## config.mk

```make
export PLATFORM = asap7
export DESIGN_NAME = wb_port_arbiter_flat
export DESIGN_NICKNAME = d
export VERILOG_FILES = /design/src/rtl/wb_port_arbiter_if.sv /design/src/rtl/wb_port_arbiter.sv /design/src/flat_wrapper.sv
export SDC_FILE = /design/constraint.sdc
export NUM_CORES = 1
export LEC_CHECK = 0
export BUFFER_PORTS_ARGS = -buffer_cell BUFx3_ASAP7_75t_R
export CAP_MARGIN = 20
export CORE_MARGIN = 2
export CORE_UTILIZATION = 55
export CORNER = TC
export DETAILED_ROUTE_END_ITERATION = 16
export GPL_ROUTABILITY_DRIVEN = 0
export PLACE_DENSITY = 0.83
export SLEW_MARGIN = 25
export SYNTH_ARGS = -nofsm -noshare
export SYNTH_HDL_FRONTEND = slang
export SYNTH_SLANG_ARGS = --single-unit
```

## constraint.sdc

```tcl
# times in ps, capacitances in fF
create_clock -name clk -period 336 [get_ports clk]
set_input_delay 50.4 -clock clk [delete_from_list [all_inputs] [get_ports clk]]
set_output_delay 50.4 -clock clk [all_outputs]
set_load 1 [all_outputs]
```

## src/rtl/wb_port_arbiter_if.sv

```systemverilog
// wb_port_arbiter_if: bundles the WB-stage write request, the long-op result
// offer, the register-file write port and the hazard query/hit pair of the
// register-file write-port arbiter. "master" is the pipeline/long-op/hazard
// side, "slave" is the arbiter itself.
interface wb_port_arbiter_if #(
    parameter int LEN_WORD     = 32,
    parameter int LEN_REG_ADDR = 5
);
    // WB stage source
    logic                    wb_reg_write;
    logic [LEN_REG_ADDR-1:0] wb_write_reg;
    logic [LEN_WORD-1:0]     wb_write_data;
    logic                    wb_ready;

    // Long-op unit source
    logic                    lop_valid;
    logic [LEN_REG_ADDR-1:0] lop_write_reg;
    logic [LEN_WORD-1:0]     lop_write_data;
    logic                    lop_ready;

    // Register-file write port
    logic                    rf_reg_write;
    logic [LEN_REG_ADDR-1:0] rf_write_reg;
    logic [LEN_WORD-1:0]     rf_write_data;

    // Hazard unit query
    logic [LEN_REG_ADDR-1:0] query_rs;
    logic [LEN_REG_ADDR-1:0] query_rt;
    logic                    pend_hit_rs;
    logic                    pend_hit_rt;

    modport master (
        output wb_reg_write, wb_write_reg, wb_write_data,
        output lop_valid, lop_write_reg, lop_write_data,
        output query_rs, query_rt,
        input  wb_ready, lop_ready,
        input  rf_reg_write, rf_write_reg, rf_write_data,
        input  pend_hit_rs, pend_hit_rt
    );

    modport slave (
        input  wb_reg_write, wb_write_reg, wb_write_data,
        input  lop_valid, lop_write_reg, lop_write_data,
        input  query_rs, query_rt,
        output wb_ready, lop_ready,
        output rf_reg_write, rf_write_reg, rf_write_data,
        output pend_hit_rs, pend_hit_rt
    );
endinterface

```

## src/rtl/wb_port_arbiter.sv

```systemverilog
// wb_port_arbiter: shares the single register-file write port between the
// in-order WB stage (zero-latency pass-through) and the long-op unit, whose
// results wait in a small circular buffer and drain into idle WB cycles.
// A per-head wait counter forces a one-cycle WB hold once a live head has
// waited MAX_WAIT cycles. A granted WB write kills older buffered results to
// the same register, and live buffered destinations are reported to the
// hazard unit.
//
// Optional feature: define WB_ARB_BYPASS_EN to let a long-op result go
// straight to the register file when the buffer is empty and WB is idle.
module wb_port_arbiter #(
    parameter int LEN_WORD     = 32,
    parameter int LEN_REG_ADDR = 5,
    parameter int DEPTH        = 2,
    parameter int MAX_WAIT     = 4
) (
    input logic               clk,
    input logic               rst_n,
    wb_port_arbiter_if.slave  bus
);

    localparam int PTR_W  = (DEPTH > 1) ? $clog2(DEPTH) : 1;
    localparam int CNT_W  = $clog2(DEPTH + 1);
    localparam int WAIT_W = $clog2(MAX_WAIT + 1);

    typedef logic [PTR_W-1:0] ptr_t;
    typedef enum logic [1:0] {ST_IDLE, ST_PEND, ST_FORCE} state_t;

    // Registered state
    state_t                  state;
    logic [DEPTH-1:0]        live_q;
    logic [LEN_REG_ADDR-1:0] addr_q [DEPTH];
    logic [LEN_WORD-1:0]     data_q [DEPTH];
    ptr_t                    head_q;
    ptr_t                    tail_q;
    logic [CNT_W-1:0]        count_q;
    logic [WAIT_W-1:0]       wait_q;

    // Next-state values
    state_t                  state_n;
    logic [DEPTH-1:0]        live_n;
    ptr_t                    head_n;
    ptr_t                    tail_n;
    logic [CNT_W-1:0]        count_n;
    logic [WAIT_W-1:0]       wait_n;

    // Arbitration terms
    logic empty;
    logic head_live;
    logic force_port;
    logic grant_wb;
    logic grant_head;
    logic bypass;
    logic push;
    logic pop;
    logic kill;

    // Output drivers
    logic                    rf_we;
    logic [LEN_REG_ADDR-1:0] rf_addr;
    logic [LEN_WORD-1:0]     rf_data;
    logic                    hit_rs;
    logic                    hit_rt;

    function automatic ptr_t ptr_inc(input ptr_t p);
        return (p == PTR_W'(DEPTH - 1)) ? '0 : p + PTR_W'(1);
    endfunction

    assign empty      = (count_q == '0);
    assign head_live  = !empty && live_q[head_q];
    assign force_port = (state == ST_FORCE);
    assign grant_wb   = bus.wb_reg_write && !force_port;
    assign grant_head = force_port || (!bus.wb_reg_write && head_live);

`ifdef WB_ARB_BYPASS_EN
    assign bypass = empty && !bus.wb_reg_write && bus.lop_valid;
`else
    assign bypass = 1'b0;
`endif

    // A full buffer stays not-ready even if it pops this cycle: lop_ready
    // depends only on registered occupancy.
    assign bus.lop_ready = (count_q < CNT_W'(DEPTH));
    assign push          = bus.lop_valid && bus.lop_ready && !bypass;
    // A dead head leaves without using the port, so it can pop under a WB grant.
    assign pop           = !empty && (grant_head || !live_q[head_q]);
    assign kill          = grant_wb && (bus.wb_write_reg != '0);

    assign bus.wb_ready      = !force_port;
    assign bus.rf_reg_write  = rf_we;
    assign bus.rf_write_reg  = rf_addr;
    assign bus.rf_write_data = rf_data;
    assign bus.pend_hit_rs   = hit_rs;
    assign bus.pend_hit_rt   = hit_rt;

    // Select the write-port source: forced head, WB, drainable head, bypass.
    always_comb begin
        // NOTE: every output of a combinational block gets a default first so
        // no path leaves it unassigned, which would infer a latch.
        rf_we   = 1'b0;
        rf_addr = '0;
        rf_data = '0;
        if (grant_head) begin
            rf_we   = (addr_q[head_q] != '0);
            rf_addr = addr_q[head_q];
            rf_data = data_q[head_q];
        end else if (grant_wb) begin
            rf_we   = (bus.wb_write_reg != '0);
            rf_addr = bus.wb_write_reg;
            rf_data = bus.wb_write_data;
        end else if (bypass) begin
            rf_we   = (bus.lop_write_reg != '0);
            rf_addr = bus.lop_write_reg;
            rf_data = bus.lop_write_data;
        end
    end

    // Hazard hits over live buffered entries only (incoming result excluded).
    always_comb begin
        hit_rs = 1'b0;
        hit_rt = 1'b0;
        for (int i = 0; i < DEPTH; i++) begin
            if (live_q[i] && addr_q[i] == bus.query_rs && bus.query_rs != '0)
                hit_rs = 1'b1;
            if (live_q[i] && addr_q[i] == bus.query_rt && bus.query_rt != '0)
                hit_rt = 1'b1;
        end
    end

    // Buffer bookkeeping after kill, pop and push, then the FSM decision.
    always_comb begin
        live_n = live_q;
        if (kill) begin
            for (int i = 0; i < DEPTH; i++)
                if (addr_q[i] == bus.wb_write_reg)
                    live_n[i] = 1'b0;
        end
        if (pop)
            live_n[head_q] = 1'b0;
        // Applied after the kill so an entry pushed this cycle survives it.
        if (push)
            live_n[tail_q] = (bus.lop_write_reg != '0);

        head_n = pop  ? ptr_inc(head_q) : head_q;
        tail_n = push ? ptr_inc(tail_q) : tail_q;

        unique case ({push, pop})
            2'b10:   count_n = count_q + CNT_W'(1);
            2'b01:   count_n = count_q - CNT_W'(1);
            default: count_n = count_q;
        endcase

        if (pop || count_n == '0)
            wait_n = '0;
        else if (head_live && !grant_head && wait_q != WAIT_W'(MAX_WAIT))
            wait_n = wait_q + WAIT_W'(1);
        else
            wait_n = wait_q;

        if (count_n == '0)
            state_n = ST_IDLE;
        else if (live_n[head_n] && wait_n == WAIT_W'(MAX_WAIT))
            state_n = ST_FORCE;
        else
            state_n = ST_PEND;
    end

    // FSM and buffer control state; reset discards every queued result.
    always_ff @(posedge clk or negedge rst_n) begin
        // NOTE: sequential state uses non-blocking assignments so every
        // register samples values from before the edge.
        if (!rst_n) begin
            state   <= ST_IDLE;
            live_q  <= '0;
            head_q  <= '0;
            tail_q  <= '0;
            count_q <= '0;
            wait_q  <= '0;
        end else begin
            state   <= state_n;
            live_q  <= live_n;
            head_q  <= head_n;
            tail_q  <= tail_n;
            count_q <= count_n;
            wait_q  <= wait_n;
        end
    end

    // Buffer payload storage, written on push.
    always_ff @(posedge clk) begin
        // NOTE: the payload array is not reset; live_q and count_q already mark
        // every slot invalid, so stale address/data can never be observed.
        if (push) begin
            addr_q[tail_q] <= bus.lop_write_reg;
            data_q[tail_q] <= bus.lop_write_data;
        end
    end

endmodule

```

## src/flat_wrapper.sv

```systemverilog
// flat-port wrapper written by rule: the top's interface ports become plain ports
module wb_port_arbiter_flat 
#(
    parameter int LEN_WORD     = 32,
    parameter int LEN_REG_ADDR = 5,
    parameter int DEPTH        = 2,
    parameter int MAX_WAIT     = 4
)
  (clk, rst_n, bus_wb_reg_write, bus_wb_write_reg, bus_wb_write_data, bus_lop_valid, bus_lop_write_reg, bus_lop_write_data, bus_query_rs, bus_query_rt, bus_wb_ready, bus_lop_ready, bus_rf_reg_write, bus_rf_write_reg, bus_rf_write_data, bus_pend_hit_rs, bus_pend_hit_rt);
  wb_port_arbiter_if #(.LEN_WORD(LEN_WORD), .LEN_REG_ADDR(LEN_REG_ADDR)) bus_i ();
  input logic clk;
  input logic rst_n;
  input wire logic [$bits(bus_i.wb_reg_write)-1:0] bus_wb_reg_write;
  input wire logic [$bits(bus_i.wb_write_reg)-1:0] bus_wb_write_reg;
  input wire logic [$bits(bus_i.wb_write_data)-1:0] bus_wb_write_data;
  input wire logic [$bits(bus_i.lop_valid)-1:0] bus_lop_valid;
  input wire logic [$bits(bus_i.lop_write_reg)-1:0] bus_lop_write_reg;
  input wire logic [$bits(bus_i.lop_write_data)-1:0] bus_lop_write_data;
  input wire logic [$bits(bus_i.query_rs)-1:0] bus_query_rs;
  input wire logic [$bits(bus_i.query_rt)-1:0] bus_query_rt;
  output wire logic [$bits(bus_i.wb_ready)-1:0] bus_wb_ready;
  output wire logic [$bits(bus_i.lop_ready)-1:0] bus_lop_ready;
  output wire logic [$bits(bus_i.rf_reg_write)-1:0] bus_rf_reg_write;
  output wire logic [$bits(bus_i.rf_write_reg)-1:0] bus_rf_write_reg;
  output wire logic [$bits(bus_i.rf_write_data)-1:0] bus_rf_write_data;
  output wire logic [$bits(bus_i.pend_hit_rs)-1:0] bus_pend_hit_rs;
  output wire logic [$bits(bus_i.pend_hit_rt)-1:0] bus_pend_hit_rt;
  assign bus_i.wb_reg_write = bus_wb_reg_write;
  assign bus_i.wb_write_reg = bus_wb_write_reg;
  assign bus_i.wb_write_data = bus_wb_write_data;
  assign bus_i.lop_valid = bus_lop_valid;
  assign bus_i.lop_write_reg = bus_lop_write_reg;
  assign bus_i.lop_write_data = bus_lop_write_data;
  assign bus_i.query_rs = bus_query_rs;
  assign bus_i.query_rt = bus_query_rt;
  assign bus_wb_ready = bus_i.wb_ready;
  assign bus_lop_ready = bus_i.lop_ready;
  assign bus_rf_reg_write = bus_i.rf_reg_write;
  assign bus_rf_write_reg = bus_i.rf_write_reg;
  assign bus_rf_write_data = bus_i.rf_write_data;
  assign bus_pend_hit_rs = bus_i.pend_hit_rs;
  assign bus_pend_hit_rt = bus_i.pend_hit_rt;
  wb_port_arbiter #(.LEN_WORD(LEN_WORD), .LEN_REG_ADDR(LEN_REG_ADDR), .DEPTH(DEPTH), .MAX_WAIT(MAX_WAIT)) u_core (.clk(clk), .rst_n(rst_n), .bus(bus_i));
endmodule
```

==> flow_metrics.py <==
metrics = {
    "global_route": {
        "grt_use_total_pct": 9.22,
        "grt_pass1_vias": 5134,
        "grt_pass1_wl_um": 2700,
        "grt_overflow": 0,
        "grt_start_max_net_pins": 75,
    },
    "finish": {
        "fin_nets": 791,
        "multi_input_area_um2": 36.7,
        "layout_common_cells": "BUFx3 (169), NAND2x1 (116), DFFHQNx1 (65)",
        "final_cell_count_no_fill": 788,
        "drive_above_1_share_pct": 47.2,
        "seq_area_um2": 25.9,
        "antennaDiodeCount": 0,
        "areaGrowthSynthToFinish_pct": 33.6,
        "fill_cells": 524,
        "final_common_cell": "BUFx3",
    },
    "logic_synthesis": {
        "yosys_warnings": 1,
        "async_flop_share_pct": 12.9,
        "syn_area_per_cell_um2": 0.131,
        "yosysSeqAreaShare_pct": 39.0,
        "synthFlopType": "DFFHQNx1",
        "synthDistinctLibCells": 33,
        "syn-cell-area_um2": 66.1,
        "syn-instance-count": 503,
        "ys_ff_latch": 85,
    },
    "route": {
        "dr_wl_m4_um": 230,
        "m3_length_um": 854,
        "wl_um": 1790,
        "vias": 5679,
        "ant_nets": 0,
        "via_per_inst": 7.21,
        "wl_per_cell_um": 2.28,
        "highest-signal-layer": "M7",
        "drt_iter0_drc": 269,
        "drt_pass1_iterations": 4,
        "drc": 0,
        "m2_length_um": 626,
    },
    "sta": {
        "setup_violations": 38,
        "period_minus_slack_ps": 359,
        "worst_pin_slew_ps": 170,
        "max_freq_mhz": 2790,
        "final_max_slew_viol_count": 0,
        "slew_headroom_pct": 46.7,
        "clock_skew_ps": 5.04,
        "hold_violations": 0,
        "timing.final.crit_share_pct": 107,
        "rsz0062_at_grt": "yes",
        "setup_ws_ps": -22.8,
    },
    "cts": {
        "clk_pin_slew_ps": 26,
        "cts_tree": "built",
        "clock_latency_ps": 66,
        "cts_sinks": 85,
        "htree_levels": 3,
        "clockRootBuffer": "BUFx4",
        "clockBufferDepth": 2,
        "cts_buffers": 9,
    },
    "floorplan": {
        "dieArea_um2": 224,
        "die_h_um": 15.0,
        "initial_utilization_pct": 56.1,
        "rows": 40,
        "core-area_um2": 118,
        "io_pins": 130,
        "fp.dieW_um": 15.0,
    },
    "setup_path": {
        "r2r_slack_ps": 29,
        "critPathLaunchType": "flop",
        "cp_max_fo": 6,
        "crit_arrival_ps": 308,
        "critical_path.endpoint_type": "output pin",
        "required_ps": 286,
        "path_class": "reg2out",
    },
    "hold_path": {
        "hp-class": "in2reg",
    },
    "placed_design": {
        "portBuffers": 129,
        "place_hpwl_um": 1210,
        "place_ws_ps": 33.3,
        "dp_cells": 693,
    },
    "power_and_ir_drop": {
        "ir_worst_vdd_uv": 9630,
        "powerDensity_nw_per_um2": 21600,
        "leakagePower_nw": 74.9,
    },
    "run": {
        "cap_violations": 0,
    },
    "outcome": {
        "violations": "negative setup slack",
        "outcome": "finished, violations left",
    },
}
[stage by stage]
stage / hold WS [ps] / setup TNS, ps / cell area [um^2] / utilization [%] / power, mW
after global placement: 49.4 / 0 / 78.3 / 66.5 / 1.53
after global routing: -0.700 / -1141 / 88.3 / 75.0 / 1.96
after detailed placement: 49.6 / 0 / 78.3 / 66.5 / 1.54
after CTS: 0.0347 / -712 / 84.4 / 71.7 / 1.83
after floorplan: 29.2 / 0 / 66.5 / - / 1.39
final: 3.35 / -683 / 88.3 / 75.0 / 1.90
[area by class of cell]
| cell class | count | share of cell area, % |
|---|---|---|
| Inverter | 14 | 0.759 |
| Clock inverter | 3 | 0.561 |
| Multi-Input combinational cell | 360 | 41.5 |
| Tap cell | 80 | 2.64 |
| Timing Repair Buffer | 222 | 23.0 |
| Sequential cell | 85 | 29.3 |
| Tie cell | 11 | 0.545 |
| Clock buffer | 13 | 1.72 |
[power by group]
group,switching [mW],internal (mW)
Combinational,0.448,0.564
Clock,0.106,0.0866
Sequential,0.139,0.559
[cell families after synthesis]
| kind of cell | count (synthesis) | synth area share (%) |
|---|---|---|
| AND/OR/NAND/NOR | 190 | 25.7 |
| AO/OA/AOI/OAI | 145 | 23.3 |
| flip-flops | 85 | 39.0 |
| buffers and inverters | 57 | 5.91 |
| XOR/XNOR | 25 | 6.07 |
| other | 1 | 0.0662 |
[critical path, stage by stage (launching register included)]
cell	delay (ps)
DFFASRHQNx1	73
OA21x2	31
AO32x2	42
BUFx6f	25
BUFx12f	18
AO32x1	31
BUFx3	19
[layer usage]
layer	vias up	global-route usage (%)
M1	2136	-
M3	448	17.3
M5	2	3.88
M6	2	0
M2	3001	19.6
M4	90	4.47
M7	-	0.127
[registers in the layout, indices dropped and copies added (netlist names)]
| signal | flops |
|---|---|
| u_core.wait_q | 3 |
| u_core.tail_q | 1 |
| u_core.head_q | 1 |
| u_core.live_q | 2 |
| u_core.count_q | 2 |
| u_core.addr_q | 10 |
| u_core.data_q | 64 |
| u_core.state | 2 |
[worst paths after layout]
path,from,endpoint,cells past startpoint
min,bus_lop_write_data[30],u_core.data_q[0][30],2
max reg2reg,u_core.addr_q[0][1],u_core.state[0],7
max,u_core.head_q,bus_rf_write_data[21],6
max in group asynchronous,rst_n,u_core.state[0],3
min reg2reg,u_core.data_q[1][13],u_core.data_q[1][13],1
min in group asynchronous,rst_n,u_core.wait_q[1],3
[timing repair]
item / in CTS / in global routing
hold endpoints to repair: 18 / 41
gates resized for setup: 38 / 9
setup endpoints to repair: 40 / 40
hold buffers: 9 / 26
pin swaps: 13 / 10
cloned: 5 / 0
setup buffers: 20 / 20
[Yosys cell counts, drive strengths merged, types with 4 or more instances]
| master | count | area (um^2) |
|---|---|---|
| AND2 | 5 | 0.437 |
| AND3 | 5 | 0.437 |
| AND4 | 5 | 0.510 |
| AND5 | 4 | 0.467 |
| AO21 | 43 | 3.78 |
| AO32 | 40 | 4.67 |
| AOI21 | 4 | 0.467 |
| BUF | 43 | 3.30 |
| DFFASRHQN | 11 | 4.17 |
| DFFHQN | 74 | 21.6 |
| INV | 14 | 0.612 |
| NAND2 | 117 | 10.2 |
| NOR2 | 44 | 3.85 |
| OA21 | 41 | 4.18 |
| OA211 | 5 | 0.583 |
| OR5 | 6 | 0.700 |
| XNOR2 | 6 | 0.962 |
| XOR2 | 19 | 3.05 |
(Power assumes the default switching activity.)
